Note: the PDK is modified. The flow below ran on ASAP7 with modified .lib files, in which the cells' delays, pin capacitances and power were randomly rescaled. The results are therefore not those of the original ASAP7. The other PDK files (.lef, .gds, wire RC) are unchanged.

<file path="config.mk">
export PLATFORM = asap7
export DESIGN_NAME = tent_sweep_ctrl
export DESIGN_NICKNAME = d
export VERILOG_FILES = /design/src/rtl/tent_pkg.sv /design/src/rtl/sync_fifo.sv /design/src/rtl/tent_sweep_ctrl.sv
export SDC_FILE = /design/constraint.sdc
export NUM_CORES = 1
export LEC_CHECK = 0
export ABC_AREA = 1
export BUFFER_PORTS_ARGS = -buffer_cell BUFx2_ASAP7_75t_R
export CORE_MARGIN = 1.2
export CORE_UTILIZATION = 40
export CORNER = WC
export CTS_BUF_LIST = BUFx8_ASAP7_75t_R
export DETAILED_ROUTE_END_ITERATION = 10
export PLACE_DENSITY = 0.72
export SETUP_SLACK_MARGIN = 40.0
export SYNTH_ARGS = -nofsm -noshare
export SYNTH_HDL_FRONTEND = slang
export SYNTH_SLANG_ARGS = --single-unit
export WC_NLDM_LIB_FILES = /design/modified/asap7sc7p5t_AO_RVT_SS_nldm_211120.lib /design/modified/asap7sc7p5t_INVBUF_RVT_SS_nldm_220122.lib /design/modified/asap7sc7p5t_OA_RVT_SS_nldm_211120.lib /design/modified/asap7sc7p5t_SIMPLE_RVT_SS_nldm_211120.lib /design/modified/asap7sc7p5t_SEQ_RVT_SS_nldm_220123.lib
</file>
<file path="constraint.sdc">
# times in ps, capacitances in fF
create_clock -name CLK -period 421 [get_ports CLK]
set_clock_uncertainty 20 [all_clocks]
set_input_delay 126.3 -clock CLK [delete_from_list [all_inputs] [get_ports CLK]]
set_output_delay 126.3 -clock CLK [all_outputs]
set_load 2 [all_outputs]
</file>
<file path="src/rtl/tent_pkg.sv">
// Shared types for the tent-map sweep sequencer: FSM states, widths and the
// (mu, result, last) record that travels through the output FIFO.
package tent_pkg;

    localparam int DATA_W = 16;
    localparam int ITER_W = 8;

    typedef enum logic [2:0] {
        IDLE   = 3'd0,
        SET    = 3'd1,
        RUN    = 3'd2,
        PUSH   = 3'd3,
        FINISH = 3'd4
    } state_t;

    typedef struct packed {
        logic [DATA_W-1:0] mu;
        logic [DATA_W-1:0] data;
        logic              last;
    } sweep_entry_t;

    // tentCycle compares its ITER_W-bit counter against times, so anything
    // above the ceiling would never match and the point would hang forever.
    function automatic logic [DATA_W-1:0] clamp_iter(
        input logic [DATA_W-1:0] req,
        input logic [DATA_W-1:0] ceiling
    );
        return (req > ceiling) ? ceiling : req;
    endfunction

endpackage

</file>
<file path="src/rtl/sync_fifo.sv">
// Single-clock first-word-fall-through FIFO; head entry is on rd_data whenever
// empty=0. A write while full is accepted only if a read happens in the same cycle.
module sync_fifo #(
    parameter int WIDTH = 33,
    parameter int DEPTH = 8
) (
    input  logic             clk,
    input  logic             rst,
    input  logic             wr_en,
    input  logic [WIDTH-1:0] wr_data,
    input  logic             rd_en,
    output logic [WIDTH-1:0] rd_data,
    output logic             full,
    output logic             empty
);

    localparam int AW    = $clog2(DEPTH);
    localparam int CNT_W = AW + 1;

    logic [WIDTH-1:0] mem_q [DEPTH];
    logic [AW-1:0]    wr_ptr_q, wr_ptr_d;
    logic [AW-1:0]    rd_ptr_q, rd_ptr_d;
    logic [CNT_W-1:0] count_q, count_d;
    logic             do_rd;
    logic             do_wr;

    assign empty   = (count_q == '0);
    assign full    = (count_q == CNT_W'(DEPTH));
    assign do_rd   = rd_en & ~empty;
    assign do_wr   = wr_en & (~full | do_rd);
    assign rd_data = mem_q[rd_ptr_q];

    always_comb begin
        wr_ptr_d = wr_ptr_q;
        rd_ptr_d = rd_ptr_q;
        count_d  = count_q;
        if (do_wr) begin
            wr_ptr_d = wr_ptr_q + AW'(1);
        end
        if (do_rd) begin
            rd_ptr_d = rd_ptr_q + AW'(1);
        end
        case ({do_wr, do_rd})
            2'b10:   count_d = count_q + CNT_W'(1);
            2'b01:   count_d = count_q - CNT_W'(1);
            default: count_d = count_q;
        endcase
    end

    always_ff @(posedge clk or posedge rst) begin
        if (rst) begin
            wr_ptr_q <= '0;
            rd_ptr_q <= '0;
            count_q  <= '0;
        end else begin
            wr_ptr_q <= wr_ptr_d;
            rd_ptr_q <= rd_ptr_d;
            count_q  <= count_d;
        end
    end

    // Storage needs no reset: nothing is visible until count_q says so.
    always_ff @(posedge clk) begin
        if (do_wr) begin
            mem_q[wr_ptr_q] <= wr_data;
        end
    end

endmodule

</file>
<file path="src/rtl/tent_sweep_ctrl.sv">
// Sweeps mu over a programmed range, runs tentCycle once per point and queues
// each (mu, result, last) record into a FWFT output FIFO for the readout logic.
module tent_sweep_ctrl
    import tent_pkg::*;
#(
    parameter int FIFO_DEPTH = 8,
    parameter int MAX_ITER   = 255
) (
    input  logic        CLK,
    input  logic        RST,
    input  logic        start,
    input  logic [15:0] mu_start,
    input  logic [15:0] mu_step,
    input  logic [15:0] n_points,
    input  logic [15:0] x0_cfg,
    input  logic [15:0] iter_cfg,
    output logic        busy,
    output logic        cyc_dset,
    output logic [15:0] cyc_dzero,
    output logic [15:0] cyc_times,
    output logic [15:0] cyc_mu,
    input  logic        cyc_done,
    input  logic [15:0] cyc_result,
    output logic        out_valid,
    input  logic        out_ready,
    output logic [15:0] out_mu,
    output logic [15:0] out_data,
    output logic        out_last
);

    localparam logic [DATA_W-1:0] ITER_CEIL = DATA_W'(MAX_ITER);

    state_t            state_q, state_d;
    logic [DATA_W-1:0] mu_q, mu_d;
    logic [DATA_W-1:0] step_q, step_d;
    logic [DATA_W-1:0] x0_q, x0_d;
    logic [DATA_W-1:0] times_q, times_d;
    logic [DATA_W-1:0] remain_q, remain_d;
    logic [DATA_W-1:0] result_q, result_d;
    logic              busy_q, busy_d;
    logic              dset_q, dset_d;

    sweep_entry_t      push_entry;
    sweep_entry_t      head_entry;
    logic              fifo_wr;
    logic              fifo_full;
    logic              fifo_empty;
    logic              pop;
    logic              push_ok;
    logic              is_last;

    assign is_last = (remain_q == DATA_W'(1));
    assign pop     = ~fifo_empty & out_ready;
    // A full FIFO still takes the new record when the head leaves this cycle.
    assign push_ok = ~fifo_full | pop;

    assign push_entry.mu   = mu_q;
    assign push_entry.data = result_q;
    assign push_entry.last = is_last;

    always_comb begin
        state_d  = state_q;
        mu_d     = mu_q;
        step_d   = step_q;
        x0_d     = x0_q;
        times_d  = times_q;
        remain_d = remain_q;
        result_d = result_q;
        busy_d   = busy_q;
        dset_d   = dset_q;
        fifo_wr  = 1'b0;

        case (state_q)
            IDLE: begin
                if (start) begin
                    mu_d     = mu_start;
                    step_d   = mu_step;
                    x0_d     = x0_cfg;
                    times_d  = clamp_iter(iter_cfg, ITER_CEIL);
                    remain_d = n_points;
                    if (n_points != '0) begin
                        state_d = SET;
                        busy_d  = 1'b1;
                        dset_d  = 1'b1;
                    end
                end
            end
            SET: begin
                state_d = RUN;
                dset_d  = 1'b0;
            end
            RUN: begin
                // Dset clears done asynchronously, so the first sample here is trustworthy.
                if (cyc_done) begin
                    result_d = cyc_result;
                    state_d  = PUSH;
                end
            end
            PUSH: begin
                if (push_ok) begin
                    fifo_wr = 1'b1;
                    dset_d  = 1'b1;
                    if (is_last) begin
                        state_d = FINISH;
                        busy_d  = 1'b0;
                    end else begin
                        mu_d     = mu_q + step_q;
                        remain_d = remain_q - DATA_W'(1);
                        state_d  = SET;
                    end
                end
            end
            FINISH: begin
                state_d = IDLE;
            end
            default: begin
                state_d = IDLE;
                busy_d  = 1'b0;
                dset_d  = 1'b1;
            end
        endcase
    end

    always_ff @(posedge CLK or posedge RST) begin
        if (RST) begin
            state_q  <= IDLE;
            mu_q     <= '0;
            step_q   <= '0;
            x0_q     <= '0;
            times_q  <= '0;
            remain_q <= '0;
            result_q <= '0;
            busy_q   <= 1'b0;
            dset_q   <= 1'b1;
        end else begin
            state_q  <= state_d;
            mu_q     <= mu_d;
            step_q   <= step_d;
            x0_q     <= x0_d;
            times_q  <= times_d;
            remain_q <= remain_d;
            result_q <= result_d;
            busy_q   <= busy_d;
            dset_q   <= dset_d;
        end
    end

    assign busy      = busy_q;
    assign cyc_dset  = dset_q;
    assign cyc_dzero = x0_q;
    assign cyc_times = times_q;
    assign cyc_mu    = mu_q;

    sync_fifo #(
        .WIDTH ($bits(sweep_entry_t)),
        .DEPTH (FIFO_DEPTH)
    ) u_out_fifo (
        .clk     (CLK),
        .rst     (RST),
        .wr_en   (fifo_wr),
        .wr_data (push_entry),
        .rd_en   (out_ready),
        .rd_data (head_entry),
        .full    (fifo_full),
        .empty   (fifo_empty)
    );

    assign out_valid = ~fifo_empty;
    assign out_mu    = head_entry.mu;
    assign out_data  = head_entry.data;
    assign out_last  = head_entry.last & ~fifo_empty;

endmodule

</file>
<file path="asap7_excerpts/config.mk">
# Excerpt of asap7/config.mk
# The design's config.mk overrides what is set with ?=.
export DONT_USE_CELLS          = *x1p*_ASAP7* *xp*_ASAP7*
export DONT_USE_CELLS          += SDF* ICG*
export IO_PLACER_H             ?= M4
export IO_PLACER_V             ?= M5
export PLACE_DENSITY ?= 0.60
export MIN_ROUTING_LAYER       ?= M2
export MIN_CLK_ROUTING_LAYER   ?= M4
export MAX_ROUTING_LAYER       ?= M7
</file>
<file path="asap7_excerpts/tech.lef">
# Excerpt of asap7/lef/asap7_tech_1x_201209.lef
LAYER M1
  TYPE ROUTING ;
  DIRECTION VERTICAL ;
  PITCH 0.036 ;
  WIDTH 0.018 ;
END M1
LAYER M2
  TYPE ROUTING ;
  DIRECTION HORIZONTAL ;
  WIDTH 0.018 ;
  PITCH 0.045 0.036 ;
END M2
LAYER M3
  TYPE ROUTING ;
  DIRECTION VERTICAL ;
  PITCH 0.036 ;
  WIDTH 0.018 ;
END M3
LAYER M4
  TYPE ROUTING ;
  DIRECTION HORIZONTAL ;
  PITCH 0.048 ;
  WIDTH 0.024 ;
END M4
LAYER M5
  TYPE ROUTING ;
  DIRECTION VERTICAL ;
  PITCH 0.048 ;
  WIDTH 0.024 ;
END M5
LAYER M6
  TYPE ROUTING ;
  DIRECTION HORIZONTAL ;
  PITCH 0.064 ;
  WIDTH 0.032 ;
END M6
LAYER M7
  TYPE ROUTING ;
  DIRECTION VERTICAL ;
  PITCH 0.064 ;
  WIDTH 0.032 ;
  TYPE ROUTING ;
  DIRECTION VERTICAL ;
END M7
# Excerpt of asap7/lef/asap7sc7p5t_28_R_1x_220121a.lef
SITE asap7sc7p5t
  CLASS CORE ;
  SIZE 0.054 BY 0.270 ;
END asap7sc7p5t
</file>
<file path="asap7_excerpts/setRC.tcl">
# Excerpt of asap7/setRC.tcl
# kohm/um and fF/um, for estimates until the routed wires are extracted.
set_layer_rc -layer M2 -resistance 4.62311E-02 -capacitance 1.84542E-01
set_layer_rc -layer M3 -resistance 3.63251E-02 -capacitance 1.53955E-01
set_layer_rc -layer M4 -resistance 2.03083E-02 -capacitance 1.89434E-01
set_layer_rc -layer M5 -resistance 1.93005E-02 -capacitance 1.71593E-01
set_layer_rc -layer M6 -resistance 1.18619E-02 -capacitance 1.76146E-01
set_layer_rc -layer M7 -resistance 1.25311E-02 -capacitance 1.47030E-01
set_wire_rc -signal -resistance 3.23151E-02 -capacitance 1.73323E-01
set_wire_rc -clock -resistance 5.13971E-02 -capacitance 1.44549E-01
</file>
<file path="asap7_excerpts/modified/cells.lib">
/* modified .lib (not the original values) */
/* An excerpt, not the whole library; the values are the modified ones that the flow read. Cells:
   for some kinds of gate, the type with the most total area after synthesis (run 1). It also covers
   part of the worst setup path after synthesis (run 1). Delay tables are given for some arcs of
   that path, cut to the rows and columns near its slews and loads. Of an arc's conditions, only
   those that set its delay on the path are kept. Further tables are examples, with their first few
   index points only. Units and nominal conditions, the same in each file, are given once.
   Everything else is left out. */
/* /design/modified/asap7sc7p5t_AO_RVT_SS_nldm_211120.lib (modified) */
library (asap7sc7p5t_AO_RVT_SS_nldm_211120) {
  delay_model : table_lookup;
  capacitive_load_unit (1,ff);
  leakage_power_unit : "1pW";
  time_unit : "1ps";
  voltage_unit : "1V";
  nom_voltage : 0.63;
  lu_table_template (delay_template_7x7_x1) {
    variable_1 : input_net_transition;
    variable_2 : total_output_net_capacitance;
  }
  power_lut_template (power_template_7x7_x1) {
    variable_1 : input_transition_time;
    variable_2 : total_output_net_capacitance;
  }
  cell (AO21x1_ASAP7_75t_R) {
    area : 0.08748;
    leakage_power () {
      value : 718.006;
    }
    pin (Y) {
      direction : output;
      function : "(A1 * A2) + (B)";
      max_capacitance : 46.08;
      internal_power () {
        related_pin : "B";
        when : "(!A1 * !A2)";
        rise_power (power_template_7x7_x1) {
          index_1 ("5, 10, 20");
          index_2 ("0.72, 1.44, 2.88");
          values ( \
            "0.0594485, 0.0613987, 0.0628891", \
            "0.0577265, 0.0597522, 0.0613834", \
            "0.0545604, 0.0563527, 0.0583821" \
          );
        }
      }
    }
    pin (A1) {
      direction : input;
      capacitance : 0.380734;
    }
    pin (A2) {
      direction : input;
      capacitance : 0.390906;
    }
    pin (B) {
      direction : input;
      capacitance : 0.391564;
    }
  }
  cell (AOI21x1_ASAP7_75t_R) {
    area : 0.11664;
    pin (Y) {
      direction : output;
      function : "(!A1 * !B) + (!A2 * !B)";
      max_capacitance : 23.04;
      timing () {
        related_pin : "B";
        timing_sense : negative_unate;
        timing_type : combinational;
        when : "(A1 * !A2)";
        cell_fall (delay_template_7x7_x1) {
          index_1 ("20, 40");
          index_2 ("0.72, 1.44");
          values ( \
            "9.52827, 11.6073", \
            "12.841, 15.6277" \
          );
        }
      }
    }
    pin (A1) {
      direction : input;
      capacitance : 0.761793;
    }
    pin (A2) {
      direction : input;
      capacitance : 0.65516;
    }
    pin (B) {
      direction : input;
      capacitance : 0.789099;
    }
  }
}
/* /design/modified/asap7sc7p5t_INVBUF_RVT_SS_nldm_220122.lib (modified) */
library (asap7sc7p5t_INVBUF_RVT_SS_nldm_211120) {
  lu_table_template (delay_template_7x7_x1) {
    variable_1 : input_net_transition;
    variable_2 : total_output_net_capacitance;
  }
  cell (BUFx2_ASAP7_75t_R) {
    area : 0.0729;
    leakage_power () {
      value : 1471;
    }
    pin (Y) {
      direction : output;
      function : "A";
      max_capacitance : 92.16;
      timing () {
        related_pin : "A";
        timing_sense : positive_unate;
        timing_type : combinational;
        cell_rise (delay_template_7x7_x1) {
          index_1 ("5, 10, 20");
          index_2 ("1.44, 2.88, 5.76");
          values ( \
            "18.5494, 22.5756, 29.9177", \
            "19.9912, 24.0355, 31.302", \
            "22.7217, 26.7295, 34.0783" \
          );
        }
      }
    }
    pin (A) {
      direction : input;
      capacitance : 0.390005;
    }
  }
  cell (INVx1_ASAP7_75t_R) {
    area : 0.04374;
    leakage_power () {
      value : 297.006;
    }
    pin (Y) {
      direction : output;
      function : "!A";
      max_capacitance : 46.08;
      timing () {
        related_pin : "A";
        timing_sense : negative_unate;
        timing_type : combinational;
        cell_rise (delay_template_7x7_x1) {
          index_1 ("5, 10, 20");
          index_2 ("0.72, 1.44");
          values ( \
            "5.36546, 7.89658", \
            "6.32097, 8.86955", \
            "8.2134, 10.8156" \
          );
        }
      }
    }
    pin (A) {
      direction : input;
      capacitance : 0.393561;
    }
  }
}
/* /design/modified/asap7sc7p5t_OA_RVT_SS_nldm_211120.lib (modified) */
library (asap7sc7p5t_OA_RVT_SS_nldm_211120) {
  lu_table_template (delay_template_7x7_x1) {
    variable_1 : input_net_transition;
    variable_2 : total_output_net_capacitance;
  }
  cell (OA21x2_ASAP7_75t_R) {
    area : 0.10206;
    leakage_power () {
      value : 1846.8;
    }
    pin (Y) {
      direction : output;
      function : "(A1 * B) + (A2 * B)";
      max_capacitance : 92.16;
      timing () {
        related_pin : "A1";
        timing_sense : positive_unate;
        timing_type : combinational;
        cell_rise (delay_template_7x7_x1) {
          index_1 ("5, 10, 20");
          index_2 ("1.44, 2.88, 5.76");
          values ( \
            "19.9302, 23.7597, 30.4436", \
            "20.9407, 24.7755, 31.4615", \
            "23.2193, 27.0357, 33.7269" \
          );
        }
      }
    }
    pin (A1) {
      direction : input;
      capacitance : 0.430924;
    }
    pin (A2) {
      direction : input;
      capacitance : 0.456056;
    }
    pin (B) {
      direction : input;
      capacitance : 0.446551;
    }
  }
}
/* /design/modified/asap7sc7p5t_SIMPLE_RVT_SS_nldm_211120.lib (modified) */
library (asap7sc7p5t_SIMPLE_RVT_SS_nldm_211120) {
  lu_table_template (delay_template_7x7_x1) {
    variable_1 : input_net_transition;
    variable_2 : total_output_net_capacitance;
  }
  power_lut_template (power_template_7x7_x1) {
    variable_1 : input_transition_time;
    variable_2 : total_output_net_capacitance;
  }
  cell (AND2x2_ASAP7_75t_R) {
    area : 0.08748;
    leakage_power () {
      value : 1129.23;
    }
    pin (Y) {
      direction : output;
      function : "(A * B)";
      max_capacitance : 92.16;
      timing () {
        related_pin : "A";
        timing_sense : positive_unate;
        timing_type : combinational;
        cell_rise (delay_template_7x7_x1) {
          index_1 ("5, 10, 20");
          index_2 ("1.44, 2.88, 5.76");
          values ( \
            "27.765, 33.3322, 43.1376", \
            "29.1641, 34.7286, 44.5409", \
            "31.7345, 37.2816, 47.0909" \
          );
        }
      }
    }
    pin (A) {
      direction : input;
      capacitance : 0.384847;
    }
    pin (B) {
      direction : input;
      capacitance : 0.421734;
    }
  }
  cell (FAx1_ASAP7_75t_R) {
    area : 0.20412;
    leakage_power () {
      value : 1638.22;
    }
    pin (CON) {
      direction : output;
      function : "(!A * !B) + (!A * !CI) + (!B * !CI)";
      max_capacitance : 46.08;
      timing () {
        related_pin : "A";
        timing_sense : negative_unate;
        timing_type : combinational;
        when : "(B * !CI)";
        cell_rise (delay_template_7x7_x1) {
          index_1 ("10, 20, 40, 80");
          index_2 ("0.72, 1.44");
          values ( \
            "30.1051, 39.2323", \
            "33.0399, 42.1996", \
            "38.2974, 47.4644", \
            "46.6711, 57.0491" \
          );
        }
      }
      timing () {
        related_pin : "B";
        timing_sense : negative_unate;
        timing_type : combinational;
        when : "(A * !CI)";
        cell_fall (delay_template_7x7_x1) {
          index_1 ("20, 40, 80");
          index_2 ("1.44, 2.88");
          values ( \
            "33.1211, 45.6303", \
            "39.7489, 52.3976", \
            "52.1827, 66.0769" \
          );
        }
      }
    }
    pin (SN) {
      direction : output;
      function : "(A * B * !CI) + (A * !B * CI) + (!A * B * CI) + (!A * !B * !CI)";
      max_capacitance : 46.08;
    }
    pin (A) {
      direction : input;
      capacitance : 1.21062;
    }
    pin (B) {
      direction : input;
      capacitance : 1.32463;
    }
    pin (CI) {
      direction : input;
      capacitance : 1.00519;
    }
  }
  cell (NAND2x1_ASAP7_75t_R) {
    area : 0.08748;
    leakage_power () {
      value : 642.537;
    }
    pin (Y) {
      direction : output;
      function : "(!A) + (!B)";
      max_capacitance : 46.08;
      internal_power () {
        related_pin : "B";
        rise_power (power_template_7x7_x1) {
          index_1 ("5, 10");
          index_2 ("0.72, 1.44");
          values ( \
            "0.130061, 0.134129", \
            "0.124719, 0.129813" \
          );
        }
      }
    }
    pin (A) {
      direction : input;
      capacitance : 0.786164;
    }
    pin (B) {
      direction : input;
      capacitance : 0.785777;
    }
  }
  cell (NAND2x2_ASAP7_75t_R) {
    area : 0.1458;
    pin (Y) {
      direction : output;
      function : "(!A) + (!B)";
      max_capacitance : 92.16;
      timing () {
        related_pin : "A";
        timing_sense : negative_unate;
        timing_type : combinational;
        cell_rise (delay_template_7x7_x1) {
          index_1 ("5, 10");
          index_2 ("2.88, 5.76");
          values ( \
            "15.3978, 22.7196", \
            "16.7003, 24.0504" \
          );
        }
      }
    }
    pin (A) {
      direction : input;
      capacitance : 1.52254;
    }
    pin (B) {
      direction : input;
      capacitance : 1.62431;
    }
  }
  cell (NOR2x1_ASAP7_75t_R) {
    area : 0.08748;
    leakage_power () {
      value : 743.892;
    }
    pin (Y) {
      direction : output;
      function : "(!A * !B)";
      max_capacitance : 46.08;
      timing () {
        related_pin : "A";
        timing_sense : negative_unate;
        timing_type : combinational;
        cell_rise (delay_template_7x7_x1) {
          index_1 ("40, 80");
          index_2 ("0.72, 1.44");
          values ( \
            "21.6268, 27.0712", \
            "26.0505, 32.959" \
          );
        }
      }
    }
    pin (A) {
      direction : input;
      capacitance : 0.921401;
    }
    pin (B) {
      direction : input;
      capacitance : 0.936541;
    }
  }
  cell (NOR2x2_ASAP7_75t_R) {
    area : 0.1458;
    pin (Y) {
      direction : output;
      function : "(!A * !B)";
      max_capacitance : 92.16;
      timing () {
        related_pin : "B";
        timing_sense : negative_unate;
        timing_type : combinational;
        cell_fall (delay_template_7x7_x1) {
          index_1 ("20, 40");
          index_2 ("1.44, 2.88");
          values ( \
            "15.1426, 18.8416", \
            "20.1411, 25.2108" \
          );
        }
      }
    }
    pin (A) {
      direction : input;
      capacitance : 1.77393;
    }
    pin (B) {
      direction : input;
      capacitance : 1.88868;
    }
  }
  cell (OR3x1_ASAP7_75t_R) {
    area : 0.08748;
    leakage_power () {
      value : 588.853;
    }
    pin (Y) {
      direction : output;
      function : "(A) + (B) + (C)";
      max_capacitance : 46.08;
      timing () {
        related_pin : "A";
        timing_sense : positive_unate;
        timing_type : combinational;
        cell_rise (delay_template_7x7_x1) {
          index_1 ("5, 10, 20");
          index_2 ("0.72, 1.44, 2.88");
          values ( \
            "10.3954, 13.029, 18.0754", \
            "11.3378, 13.9843, 19.0545", \
            "13.2173, 15.8497, 20.8623" \
          );
        }
      }
    }
    pin (A) {
      direction : input;
      capacitance : 0.42836;
    }
    pin (B) {
      direction : input;
      capacitance : 0.398504;
    }
    pin (C) {
      direction : input;
      capacitance : 0.398911;
    }
  }
  cell (TIEHIx1_ASAP7_75t_R) {
    area : 0.04374;
    leakage_power () {
      value : 0.575545;
    }
    pin (H) {
      direction : output;
      function : "1";
    }
  }
  cell (XOR2x2_ASAP7_75t_R) {
    area : 0.16038;
    leakage_power () {
      value : 2699.05;
    }
    pin (Y) {
      direction : output;
      function : "(A * !B) + (!A * B)";
      max_capacitance : 92.16;
      timing () {
        related_pin : "A";
        timing_sense : negative_unate;
        timing_type : combinational;
        when : "B";
        cell_rise (delay_template_7x7_x1) {
          index_1 ("10, 20, 40");
          index_2 ("1.44, 2.88");
          values ( \
            "39.8418, 44.6533", \
            "42.5349, 47.3902", \
            "47.506, 52.3552" \
          );
        }
      }
    }
    pin (A) {
      direction : input;
      capacitance : 0.779475;
    }
    pin (B) {
      direction : input;
      capacitance : 0.829064;
    }
  }
}
/* /design/modified/asap7sc7p5t_SEQ_RVT_SS_nldm_220123.lib (modified) */
library (asap7sc7p5t_SEQ_RVT_SS_nldm_220123) {
  lu_table_template (delay_template_7x7) {
    variable_1 : input_net_transition;
    variable_2 : total_output_net_capacitance;
  }
  power_lut_template (passive_power_template_7x1) {
    variable_1 : input_transition_time;
  }
  cell (DFFHQNx1_ASAP7_75t_R) {
    area : 0.2916;
    leakage_power () {
      value : 2644.52;
    }
    pin (QN) {
      direction : output;
      function : "IQN";
      max_capacitance : 46.08;
      timing () {
        related_pin : "CLK";
        timing_sense : non_unate;
        timing_type : rising_edge;
        cell_rise (delay_template_7x7) {
          index_1 ("5, 10, 20");
          index_2 ("0.72, 1.44");
          values ( \
            "43.4029, 48.2169", \
            "44.5413, 49.352", \
            "46.8598, 51.6674" \
          );
        }
      }
    }
    pin (CLK) {
      direction : input;
      capacitance : 0.415373;
      internal_power () {
        when : "(!D * !QN)";
        fall_power (passive_power_template_7x1) {
          index_1 ("5, 10, 20");
          values ( \
            "0.428737, 0.426739, 0.422847" \
          );
        }
      }
    }
    pin (D) {
      direction : input;
      capacitance : 0.487995;
    }
    ff (IQN,IQNN) {
      clocked_on : "CLK";
      next_state : "!D";
    }
  }
}
</file>
# results with the modified .lib
Word level (Yosys, flattened, before mapping)
Memory sizes are Yosys's and may differ from the RTL's.
Cells that the tools add are included.
{"block": "op_classes", "n_addsub": 6, "magnitude_cmp": 1, "n_eq_ne": 14, "mux": 27, "bitwise_logic": 8, "reduce_logical": 13}
{"op": "$mux W16", "n": 7}
{"op": "$pmux W16 S2", "n": 2}
{"op": "$add A16 B16 Y16", "n": 1}
{"op": "$eq A16 B1 Y1 const B", "n": 1}
{"op": "$gt A16 B8 Y1 const B", "n": 1}
{"op": "$reduce_bool A16 Y1", "n": 1}
{"op": "$sub A16 B1 Y16 const B", "n": 1}
{"op": "$mux W3", "n": 5}
{"op": "$ne A2 B2 Y1 const B", "n": 6}
{"op": "$pmux W3 S4", "n": 1}
{"op": "$reduce_and A4 Y1", "n": 3}
{"op": "$mux W1", "n": 9}
{"op": "$pmux W4 S2", "n": 1}
{"op": "$add A3 B1 Y3 const B", "n": 2}
{"op": "$eq A3 B2 Y1 const B", "n": 2}
{"op": "$reduce_and A5 Y1", "n": 1}
{"op": "$add A4 B1 Y4 const B", "n": 1}
{"op": "$eq A4 B4 Y1 const B", "n": 1}
{"op": "$logic_not A4 Y1", "n": 1}
{"op": "$not A1 Y1", "n": 4}
{"op": "$pmux W1 S4", "n": 1}
{"op": "$reduce_and A2 Y1", "n": 2}
{"op": "$reduce_bool A2 Y1", "n": 2}
{"op": "$sub A4 B1 Y4 const B", "n": 1}
{"op": "other kinds (10)", "n": 12}
{"block": "totals", "ff_bits": 111, "ram_bits": 264, "input_bits": 101, "out_inout_bits": 84, "memories": 1}
{"name": "u_out_fifo.mem_q", "depth": 8, "width": 33, "read_ports": 1, "rd_ports_with_merged_regs": 0, "write_ports": 1, "line_no": "sync_fifo.sv:20", "source": "logic [WIDTH-1:0] mem_q [DEPTH];"}

Logic depth before layout (Yosys ltp)
Gate-level depths: netlist (run 1).
{"block": "depth", "depth_word": 9, "mapped_depth": 12, "depth_no_buf": 11}

Cells and area by module
Synthesis (run 1) repeated with hierarchy kept, for this count alone.
{"block": "unflattened", "hier_cells": 2635, "hier_area_um2": 312.858}
{"module": "sync_fifo", "instances": 1, "cells_per_inst": 1845, "area_per_inst_um2": 217.257, "seq_area_each_um2": 80.773}
{"module": "tent_sweep_ctrl", "instances": 1, "cells_per_inst": 790, "area_per_inst_um2": 95.601, "seq_area_each_um2": 35.254}

Worst setup path after synthesis (run 1)
OpenSTA, ideal clock, no wires.
{"block": "synth_path", "path_kind": "input-to-reg", "start": "input out_ready", "end": "register u_out_fifo.count_q[3]", "arrival_ps": 332.9, "required_ps": 380.0, "setup_slack_ps": 47.0, "path_stages": 7, "n_path_buf": 0, "cell_sequence": "NAND2x2 NOR2x2 FAx1 FAx1 NOR2x1 AOI21x1 XOR2x2"}
{"block": "synth_between", "elab_chain_cells": 7}
{"item": "start, declared", "line_no": "tent_sweep_ctrl.sv:25", "source": "input logic out_ready,"}
{"item": "$and A1 B1 Y1 *", "line_no": "sync_fifo.sv:29, tent_sweep_ctrl.sv:53"}
{"item": "$or A1 B1 Y1", "line_no": "sync_fifo.sv:30, tent_sweep_ctrl.sv:55"}
{"item": "$mux W1", "line_no": "tent_sweep_ctrl.sv:100", "source": "if (push_ok) begin"}
{"item": "$mux W1", "line_no": "tent_sweep_ctrl.sv:73", "source": "case (state_q)"}
{"item": "$and A1 B1 Y1", "line_no": "sync_fifo.sv:30", "source": "assign do_wr = wr_en & (~full | do_rd);"}
{"item": "$eq A2 B1 Y1 or $eq A2 B2 Y1 (tied branches)", "line_no": "sync_fifo.sv:43", "source": "case ({do_wr, do_rd})"}
{"item": "$pmux W4 S2 or $reduce_bool A2 Y1 (tied branches)"}
{"item": "end signal, assigned", "line_no": "sync_fifo.sv:58", "source": "count_q <= count_d;"}
{"item": "end, declared", "line_no": "sync_fifo.sv:23", "source": "logic [CNT_W-1:0] count_q, count_d;"}
Mark *: on every way between the ends. The rest lies on a longest branch, timed or not.
A chain may end at the register's enable or synchronous reset.

Worst setup path in the final report (run 1)
{"block": "layout_path", "start": "register u_out_fifo.rd_ptr_q[0]", "end": "output out_last"}
{"block": "layout_between", "elab_chain_cells": 2}
{"item": "start, declared", "line_no": "sync_fifo.sv:22", "source": "logic [AW-1:0] rd_ptr_q, rd_ptr_d;"}
{"item": "start signal, assigned", "line_no": "sync_fifo.sv:57", "source": "rd_ptr_q <= rd_ptr_d;"}
{"item": "$mem_v2 Z8 W33"}
{"item": "$and A1 B1 Y1", "line_no": "tent_sweep_ctrl.sv:171", "source": "assign out_last = head_entry.last & ~fifo_empty;"}
{"item": "end, declared", "line_no": "tent_sweep_ctrl.sv:28", "source": "output logic out_last"}
Every way passes these cells.

Cells and area after synthesis (run 1), for the excerpt's cell types
{"cell_type": "DFFHQNx1", "n": 264, "total_area_um2": 76.982}
{"cell_type": "AO21x1", "n": 465, "total_area_um2": 40.678}
{"cell_type": "NAND2x1", "n": 333, "total_area_um2": 29.131}
{"cell_type": "OA21x2", "n": 188, "total_area_um2": 19.187}
{"cell_type": "BUFx2", "n": 239, "total_area_um2": 17.423}
{"cell_type": "NOR2x1", "n": 114, "total_area_um2": 9.973}
{"cell_type": "INVx1", "n": 163, "total_area_um2": 7.130}
{"cell_type": "AOI21x1", "n": 51, "total_area_um2": 5.949}
{"cell_type": "OR3x1", "n": 66, "total_area_um2": 5.774}
{"cell_type": "XOR2x2", "n": 9, "total_area_um2": 1.443}
{"cell_type": "AND2x2", "n": 8, "total_area_um2": 0.700}
{"cell_type": "FAx1", "n": 3, "total_area_um2": 0.612}
{"cell_type": "NAND2x2", "n": 2, "total_area_um2": 0.292}
{"cell_type": "NOR2x2", "n": 2, "total_area_um2": 0.292}
{"cell_type": "TIEHIx1", "n": 1, "total_area_um2": 0.044}
{"cell_type": "types not in the excerpt (21)", "n": 298, "total_area_um2": 62.927}
{"cell_type": "total", "n": 2206, "total_area_um2": 278.536}

Worst setup path after synthesis (run 1), arc by arc
OpenSTA, ideal clock, no wires.
{"block": "synth_launch", "path_kind": "input-to-reg", "input_arrival_ps": 126.3}
{"cell_type": "NAND2x2", "arc": "A -> Y", "edge_in_out": "fall -> rise", "input_slew_ps": 0.0, "load_cap_fF": 4.56, "arc_delay_ps": 18.3}
{"cell_type": "NOR2x2", "arc": "B -> Y", "edge_in_out": "rise -> fall", "input_slew_ps": 33.3, "load_cap_fF": 2.54, "arc_delay_ps": 22.0}
{"cell_type": "FAx1", "arc": "A -> CON", "edge_in_out": "fall -> rise", "input_slew_ps": 21.3, "load_cap_fF": 1.32, "arc_delay_ps": 41.1}
{"cell_type": "FAx1", "arc": "B -> CON", "edge_in_out": "rise -> fall", "input_slew_ps": 68.7, "load_cap_fF": 1.68, "arc_delay_ps": 51.0}
{"cell_type": "NOR2x1", "arc": "A -> Y", "edge_in_out": "fall -> rise", "input_slew_ps": 58.2, "load_cap_fF": 0.79, "arc_delay_ps": 24.2}
{"cell_type": "AOI21x1", "arc": "B -> Y", "edge_in_out": "rise -> fall", "input_slew_ps": 25.2, "load_cap_fF": 0.78, "arc_delay_ps": 10.6}
{"cell_type": "XOR2x2", "arc": "A -> Y", "edge_in_out": "fall -> rise", "input_slew_ps": 20.5, "load_cap_fF": 0.49, "arc_delay_ps": 39.5}
{"block": "synth_path_end", "arrival_ps": 332.9, "required_ps": 380.0, "setup_slack_ps": 47.0}

# results with the modified .lib
==> out/metrics.yaml, run 1 <==
gr-usage-all-layers_pct: 8.38
synth_ff_type: "DFFHQNx1"
cts_buffers: 53
cp_slowest_cell: "DFFASRHQNx1"
io-pin-count: 185
status: "finished with violations"
antennaDiodeCount: 0
clock_latency_ps: 88
critPathMaxFanout: 8
antenna_left: 0
max_cap_violations: 0
synth-seq-cells: 367
clock_power_share_pct: 14.5
synthToLayoutAreaGrowth_pct: 8.57
holdWs_ps: 23.8
nFillCells: 3410
final_nets: 2437
sw_frac_of_total_pct: 38.1
start_util_pct: 40.4
core_area_sq_um: 689
rsz0062_at_grt: "true"
worst_ep_arrival_time_ps: 319
seq_power_share_pct: 38.7
clkTransAtPathRegs_ps: 15
fin_crit_sh_pct: 111
hold_path.class: "flop to flop"
wl_mm: 5.89
die-area_sq_um: 829
m2Wirelength_mm: 2.38
placed_cells: 2512
vias: 18800
slew_headroom_pct: 49.8
crit_required_ps: 275
wl_m3_mm: 2.68
ff2ff_setup_slack_ps: 57
p_comb_share_pct: 46.8
syn-mean-instance-area_sq_um: 0.126
period_minus_slack_ps: 465
die_w_um: 28.8
critical_path.cell_chain: "BUFx6f, BUFx6f, OA21x2, OA21x2, OR3x1, AND3x1, BUFx3"
reg2reg_to: "u_out_fifo.mem_q[1][11]$_DFFE_PP_"
fin_util_pct: 43.9
max_stage_delay_ps: 62
cts_max_path_buffers: 3
grt_first_pass_wirelength_mm: 9.16
vias_per_cell: 7.17
grt_pass1_vias: 17400
final_area_sq_um: 302
max_freq_mhz: 2150
min-delay-start: "u_out_fifo.mem_q[0][3]$_DFFE_PP_"
critPathKind: "flop to output port"
synthArstFlopShare_pct: 28.1
whs_endpoint: "u_out_fifo.mem_q[0][3]$_DFFE_PP_"
slew_viol_final: 0
drt_iter0_drc: 368
drc: 0
irDropWorstVdd_mv: 4.88
final_cell_mix: "465 x AO21x1, 333 x NAND2x1, 264 x DFFHQNx1, 188 x OA21x2, 168 x INVx1"
grt_max_degree: 49
placed_area_sq_um: 287
worst_pin_slew_ps: 161
die_y_um: 28.8
wl_per_cell_um: 2.25
p_leak_uw: 2.23
synth_cell_types: 36
synthCells: 2206
dpl.hpwl_mm: 4.19
clockRootBuffer: "BUFx8"
hold_depth: 1
cts.htree.levels: 2
layoutNonFillerInstCount: 2619
finalHoldViolCount: 0
yosysSeqAreaShare_pct: 41.7
failed_checks: "setup timing"
place.gp.congestion: 0.562
end_kind: "output port"
drt_pre_antenna_iters: 4
layout_commonest_cell: "AO21x1"
clock_sinks: 367
synth_area_sq_um: 279
ys_warn_count: 1
setup_ws_ps: -44.3
cts_hold_buf: 0
power.density_nw_per_um2: 14600
setup_viol: 33
grt_overflow: 0
internal_power_uw: 2730
cts_tree: "built"
r2r_start: "state_q[2]$_DFFE_PP0P_"
finalSetupTns_ps: -1264
drive_above_1_share_pct: 23.7
rows: 97
wl_m4_um: 636
startpoint_type: "flop"
portBuffers: 176
p_sw_uw: 1680
rr_worst_depth: 8
## worst max-delay path by stage
stage                                  startpoint  cells past startpoint                                 to  slack [ps]
2_1_floorplan                           out_ready                      7  u_out_fifo.count_q[3]$_DFFE_PP0P_          47
5_1_grt        u_out_fifo.rd_ptr_q[0]$_DFFE_PP0P_                      7                           out_last         -59
6_report       u_out_fifo.rd_ptr_q[0]$_DFFE_PP0P_                      7                           out_last         -44
4_1_cts        u_out_fifo.rd_ptr_q[0]$_DFFE_PP0P_                      7                           out_last         -49
3_3_place_gp                            out_ready                      7   u_out_fifo.mem_q[1][6]$_DFFE_PP_          22
3_5_place_dp                            out_ready                      8  u_out_fifo.count_q[3]$_DFFE_PP0P_          15
## worst max-delay path: cells and delay by family, from the launching register on
kind,cells,cell delay (ps)
buffers and inverters,3,77
and+or+nand+nor,2,53
AOI/OAI and AO/OA,2,38
DFF,1,62
## what timing repair did
item                                   in CTS  in global routing
setup buffers                               8                  0
gates cloned                                1                  0
resized for setup                          71                  5
endpoints found under the hold margin       0                  0
setup endpoints to repair                  48                 37
pin swaps                                  21                 12
## layout make-up
type                            instances  area (sq um)  share of cell area (%)
Clock buffer                           56          9.80                    3.24
Clock inverter                         42          2.74                   0.906
Inverter                              166          7.63                    2.52
Multi-Input combinational cell       1395           133                    43.9
Sequential cell                       367           116                    38.4
Tap cell                              243          7.09                    2.34
Tie cell                              111          4.86                    1.61
Timing Repair Buffer                  239          21.6                    7.14
## power by group through the flow
stage	Combinational, uW	Sequential (uW)	Clock, uW
2_1_floorplan	1810	1660	0
4_1_cts	2070	1710	646
5_1_grt	2200	1730	676
3_3_place_gp	1960	1710	0
3_5_place_dp	1990	1720	0
6_report	2060	1710	639
## kinds of logic (layout without fill, tap and decap cells)
family | after synthesis | after routing | synth area share, %
AO/OA/AOI/OAI | 821 | 821 | 28.9
AND/OR/NAND/NOR | 561 | 561 | 17.9
buffers and inverters | 442 | 503 | 10.7
flip-flops | 367 | 367 | 41.7
XOR/XNOR | 10 | 10 | 0.576
adder cells (fa/ha/maj) | 3 | 3 | 0.220
other | 2 | 111 | 0.0314
## cell usage after synthesis (14+ instances only)
cell,n,share of area (%)
AO21x1,465,15
AOI21x1,51,2.1
AOI22x1,16,0.84
BUFx2,239,6.3
BUFx3,21,0.66
DFFASRHQNx1,103,14
DFFHQNx1,264,28
INVx1,163,2.6
NAND2x1,333,10
NOR2x1,114,3.6
OA21x2,188,6.9
OAI21x1,87,3.6
OR3x1,66,2.1
OR4x1,14,0.51
## per-stage QoR
step                power, uW  worst slack, ps
floorplan                3470             47.0
global placement         3680             22.5
detailed placement       3710             15.1
CTS                      4420            -49.0
global route             4610            -59.2
finish                   4410            -44.3
## sequential cells by signal (all words and copies together), names as in the netlist
register             cells
u_out_fifo.mem_q       264
cyc_times                8
cyc_mu                  16
u_out_fifo.count_q       4
busy                     1
state_q                  3
step_q                  16
remain_q                16
cyc_dzero               16
cyc_dset                 1
u_out_fifo.rd_ptr_q      3
result_q                16
u_out_fifo.wr_ptr_q      3
## metal layers
layer / part of all wire (%) / track usage (%) / up-vias
M3: 45 / 15.9 / 1068
M1: - / - / 7311
M5: 3.4 / 2.16 / 4
M6: 0 / 0 / 2
M7: 0 / 0 / -
M4: 11 / 2.42 / 170
M2: 40 / 20.6 / 10200
Power figures use the tool's default switching activity.
==> run 2, diff against run 1 <==
- SETUP_SLACK_MARGIN: 40.0 -> not set
# results with the modified .lib
==> out/metrics.yaml, run 2 (synthesis results as in run 1) <==
setup_viol: 33
failed_checks: "setup timing"
m2Wirelength_mm: 2.39
io-pin-count: 185
fin_util_pct: 43.9
place.gp.congestion: 0.562
wl_m3_mm: 2.68
fin_crit_sh_pct: 111
startpoint_type: "flop"
vias: 18800
die-area_sq_um: 829
largest_reg_flops: 264
setup_ws_ps: -44.7
cts_hold_buf: 0
dpl.hpwl_mm: 4.19
period_minus_slack_ps: 466
top_register: "u_out_fifo.mem_q"
max_cap_violations: 0
slew_headroom_pct: 50.8
clkTransAtPathRegs_ps: 15
crit_required_ps: 275
p_leak_uw: 2.23
clock_sinks: 367
finalHoldViolCount: 0
drc: 0
slew_viol_final: 0
max_freq_mhz: 2150
end_kind: "output port"
clockRootBuffer: "BUFx8"
die_w_um: 28.8
grt_pass1_vias: 17400
dp_slack_ps: 15.1
grt_max_degree: 49
layout_commonest_cell: "AO21x1"
start_util_pct: 40.4
antenna_left: 0
drt_pre_antenna_iters: 4
grt_overflow: 0
hold_path.class: "flop to flop"
wl_mm: 5.88
critPathMaxFanout: 8
core_area_sq_um: 689
wl_m4_um: 620
irDropWorstVdd_mv: 4.95
status: "finished with violations"
antennaDiodeCount: 0
p_total_uw: 4400
cts_buffers: 53
clock_latency_ps: 88
portBuffers: 176
final_area_sq_um: 302
cts.htree.levels: 2
power.density_nw_per_um2: 14600
wl_per_cell_um: 2.25
gr-usage-all-layers_pct: 8.38
final_nets: 2436
placed_area_sq_um: 287
rsz0062_at_grt: "true"
cts_max_path_buffers: 3
drive_above_1_share_pct: 23.0
die_y_um: 28.8
worst_pin_slew_ps: 157
grt_first_pass_wirelength_mm: 9.16
cts_tree: "built"
worst_ep_arrival_time_ps: 319
rows: 97
drt_iter0_drc: 349
synthToLayoutAreaGrowth_pct: 8.45
final_cell_mix: "465 x AO21x1, 333 x NAND2x1, 264 x DFFHQNx1, 188 x OA21x2, 184 x INVx1"
critPathKind: "flop to output port"
vias_per_cell: 7.18
finalSetupTns_ps: -1269
[run 2: changes by cell type in the layout (fill, tap and decap cells not counted)]
cell / previous run / this run
OR3x1: 65 / 66
INVx1: 168 / 184
INVx2: 31 / 15
BUFx3: 60 / 59
OR3x2: 1 / 0
[run 2: final timing paths]
path / from / to / slack [ps] / cells after the start
worst max-delay path: u_out_fifo.rd_ptr_q[0]$_DFFE_PP0P_ / out_last / -45 / 7
worst min-delay path: u_out_fifo.mem_q[0][3]$_DFFE_PP_ / u_out_fifo.mem_q[0][3]$_DFFE_PP_ / 24 / 1
worst max register to register: u_out_fifo.count_q[2]$_DFFE_PP0P_ / u_out_fifo.count_q[3]$_DFFE_PP0P_ / 54 / 9
worst min register to register: u_out_fifo.mem_q[0][3]$_DFFE_PP_ / u_out_fifo.mem_q[0][3]$_DFFE_PP_ / 24 / 1
max in group asynchronous: RST / cyc_dzero[12]$_DFFE_PP0P_ / 251 / 3
min in group asynchronous: RST / cyc_times[0]$_DFFE_PP0P_ / 34 / 2
[run 2: area by class of cell]
class	count	area, sq um
flip-flops and latches	367	116
multi-input cells	1395	133
tie cells	111	4.86
inverters	166	7.39
clock inverters	42	2.74
well taps	243	7.09
repair buffers	238	21.5
fillers	3416	387
clock buffers	56	9.80
[run 2: through the flow]
step,hold WS (ps),std cells
2_1_floorplan,22.5,2315
3_3_place_gp,24.0,2512
3_5_place_dp,24.3,2512
4_1_cts,24.5,2618
5_1_grt,25.5,2618
6_report,23.8,2618
[run 2: critical path, cell delays in order, from the launching register on]
cell and delay (ps):
DFFASRHQNx1 62, BUFx6f 31, BUFx6f 22, OA21x2 22, OA21x2 16, OR3x1 24
AND3x1 29, BUFx3 25
[run 2: metal layers]
layer / up-vias / part of all wire [%] / global-route usage [%]
M7: - / 0 / 0
M6: 0 / 0 / 0
M5: 2 / 3.3 / 2.16
M4: 166 / 11 / 2.42
M3: 1058 / 46 / 15.9
M2: 10300 / 41 / 20.6
M1: 7309 / - / -
[run 2: power breakdown]
part	internal [uW]	total (uW)	switching (uW)
clock network	360	639	280
logic	929	2060	1130
registers	1430	1710	272
[run 2: timing repair]
item | CTS | global route
hold endpoints to repair | 0 | 0
pin swaps | 21 | 12
setup buffers | 7 | 0
cloned | 1 | 0
endpoints found under the setup margin | 33 | 33
resized for setup | 57 | 2
==> run 3, diff against run 2 <==
- SYNTH_HIERARCHICAL: not set -> 1
- SYNTH_MINIMUM_KEEP_SIZE: not set -> 0
# results with the modified .lib
==> out/metrics.yaml, run 3 <==
cts_max_path_buffers: 3
start_util_pct: 40.3
die_y_um: 30.4
hold_path.class: "flop to flop"
status: "finished with violations"
layoutNonFillerInstCount: 3110
dpl.hpwl_mm: 4.55
vias: 22600
synth.area.top_cells: "DFFHQNx1 25%, DFFASRHQNx1 12%, OAI21x1 11%"
synth_top_area_share_pct: 24.6
worst_ep_arrival_time_ps: 322
gr-usage-all-layers_pct: 8.92
antennaDiodeCount: 0
grt_first_pass_wirelength_mm: 10.8
place.gp.congestion: 0.568
placed_cells: 2998
grt_overflow: 0
ff_latch_area_sq_um: 116
yosys-top-cells-count: "396 x INVx1, 395 x AO21x1, 390 x NAND2x1"
p_comb_share_pct: 53.0
cts_buffers: 55
cp_common_cell: "AO21x1"
grt_pass1_vias: 20500
startpoint_type: "flop"
drc: 0
failed_checks: "setup timing"
clock_sinks: 367
period_minus_slack_ps: 469
wl_per_cell_um: 2.27
clock_latency_ps: 89
portBuffers: 176
layout_commonest_cell: "INVx1"
clkTransAtPathRegs_ps: 15
finalHoldViolCount: 0
yosysTopAreaCell: "DFFHQNx1"
p_sw_uw: 2170
end_kind: "output port"
die-area_sq_um: 922
internal_power_uw: 2860
critical_path.cell_chain: "BUFx6f, BUFx4f, AO21x1, AO21x1, AO21x1, NAND2x1, BUFx2"
worst_pin_slew_ps: 182
p_leak_uw: 2.35
synthArstFlopShare_pct: 28.1
wl_mm: 7.06
slew_headroom_pct: 43.3
p_total_uw: 5030
top_register: "u_out_fifo/mem_q"
synth_cell_types: 35
rsz0062_at_grt: "true"
yosysSeqAreaShare_pct: 37.1
syn-mean-instance-area_sq_um: 0.119
drt_pre_antenna_iters: 4
max_stage_delay_ps: 54
synth_ff_type: "DFFHQNx1"
setup_viol: 33
max_cap_violations: 0
critPathKind: "flop to output port"
synth.most_common_cell: "INVx1"
clock_power_share_pct: 12.8
drt_iter0_drc: 365
rows: 103
slew_viol_final: 0
cts_tree: "built"
setup_ws_ps: -47.6
synthToLayoutAreaGrowth_pct: 9.50
max_freq_mhz: 2130
sw_frac_of_total_pct: 43.1
nFillCells: 3994
final_cell_mix: "415 x INVx1, 395 x AO21x1, 389 x NAND2x1, 300 x OAI21x1, 264 x DFFHQNx1"
cp_slowest_cell: "DFFASRHQNx1"
crit_required_ps: 275
synthCells: 2635
vias_per_cell: 7.27
antenna_left: 0
seq_power_share_pct: 34.2
grt_max_degree: 103
critPathTopFamily: "buffers and inverters"
cts.htree.levels: 2
core_area_sq_um: 776
die_w_um: 30.4
multi_input_area_sq_um: 159
synth_area_sq_um: 313
irDropWorstVdd_mv: 6.12
clockRootBuffer: "BUFx8"
cp.buffers_inverters: 3
power.density_nw_per_um2: 14700
drive_above_1_share_pct: 16.1
critPathMaxFanout: 25
fin_crit_sh_pct: 111
io-pin-count: 185
largest_reg_flops: 264
holdWs_ps: 24.0
synth-seq-cells: 367
final_nets: 2913
ys_warn_count: 33
## run 3: cell types whose count changed in the layout (fill, tap and decap cells not counted), moves of 8 or more
| cell | previous run | this run |
|---|---|---|
| BUFx6f | 26 | 38 |
| OA22x2 | 8 | 0 |
| BUFx3 | 59 | 51 |
| INVx1 | 184 | 415 |
| NAND2x1 | 333 | 389 |
| OR4x1 | 14 | 208 |
| NOR2x1 | 114 | 61 |
| AO21x1 | 465 | 395 |
| OAI21x1 | 87 | 300 |
| OA21x2 | 188 | 69 |
| AOI21x1 | 51 | 42 |
| NAND2x2 | 2 | 15 |
## run 3: logic make-up (layout without fill, tap and decap cells)
| kind of cell | count (synthesis) | after routing | share of synthesized area [%] |
|---|---|---|---|
| other | 3 | 111 | 0.0419 |
| adders and majority gates | 2 | 2 | 0.130 |
| DFF | 367 | 367 | 37.1 |
| buffers and inverters | 652 | 761 | 12.0 |
| AOI/OAI and AO/OA | 831 | 831 | 27.3 |
| xor gates and xnor gates | 11 | 11 | 0.569 |
| and+or+nand+nor | 769 | 769 | 22.9 |
## run 3: per-stage QoR
stage / setup TNS, ps / utilization [%] / cell area [sq um] / setup WS (ps)
floorplan: 0 / - / 318 / 16.9
global placement: 0 / 42.0 / 326 / 15.3
detailed placement: 0 / 42.0 / 326 / 14.9
CTS: -1369 / 44.0 / 341 / -47.9
global route: -1763 / 44.1 / 343 / -59.3
finish: -1283 / 44.1 / 343 / -47.6
## run 3: routing by layer
layer  up-vias  GRT usage, %  routed length, um
M7           -             0                  0
M6           0             0                  0
M5           0          1.67                169
M4         175          2.53                743
M3        1243          18.6               3510
M2       12300          20.4               2640
M1        8876             -                  -
## run 3: area by class of cell
cell class	instances	share of cell area [%]
Tie cell	111	1.42
Inverter	404	5.24
Tap cell	258	2.20
Multi-Input combinational cell	1613	46.5
Clock buffer	57	2.91
Sequential cell	367	33.9
Timing Repair inverter	1	0.0255
Timing Repair Buffer	257	7.21
Clock inverter	42	0.668
## run 3: final timing paths
| kind | start | end | slack [ps] | depth (start not counted) |
|---|---|---|---|---|
| min in group asynchronous | RST | u_out_fifo/count_q[3]$_DFFE_PP0P_ | 46 | 2 |
| max in group asynchronous | RST | cyc_times[0]$_DFFE_PP0P_ | 228 | 3 |
| min | u_out_fifo/mem_q[2][30]$_DFFE_PP_ | u_out_fifo/mem_q[2][30]$_DFFE_PP_ | 24 | 1 |
| max | u_out_fifo/rd_ptr_q[0]$_DFFE_PP0P_ | out_data[8] | -48 | 7 |
| max reg2reg | u_out_fifo/count_q[1]$_DFFE_PP0P_ | u_out_fifo/mem_q[4][22]$_DFFE_PP_ | 41 | 10 |
| min reg2reg | u_out_fifo/mem_q[2][30]$_DFFE_PP_ | u_out_fifo/mem_q[2][30]$_DFFE_PP_ | 24 | 1 |
## run 3: repair_timing
action                                  CTS  global route
setup buffers                             3             1
pin swaps                                11            17
endpoints found under the setup margin   33            33
resized for setup                        63            15
cloned                                    4             6
hold buffers                              0             0
hold endpoints to repair                  0             0
## run 3: power by group through the flow
stage	registers, uW	clock network [uW]	logic, uW
after floorplan	1700	0	2200
after global placement	1740	0	2540
after detailed placement	1740	0	2560
after CTS	1720	651	2650
after global routing	1750	681	2840
final	1720	644	2670
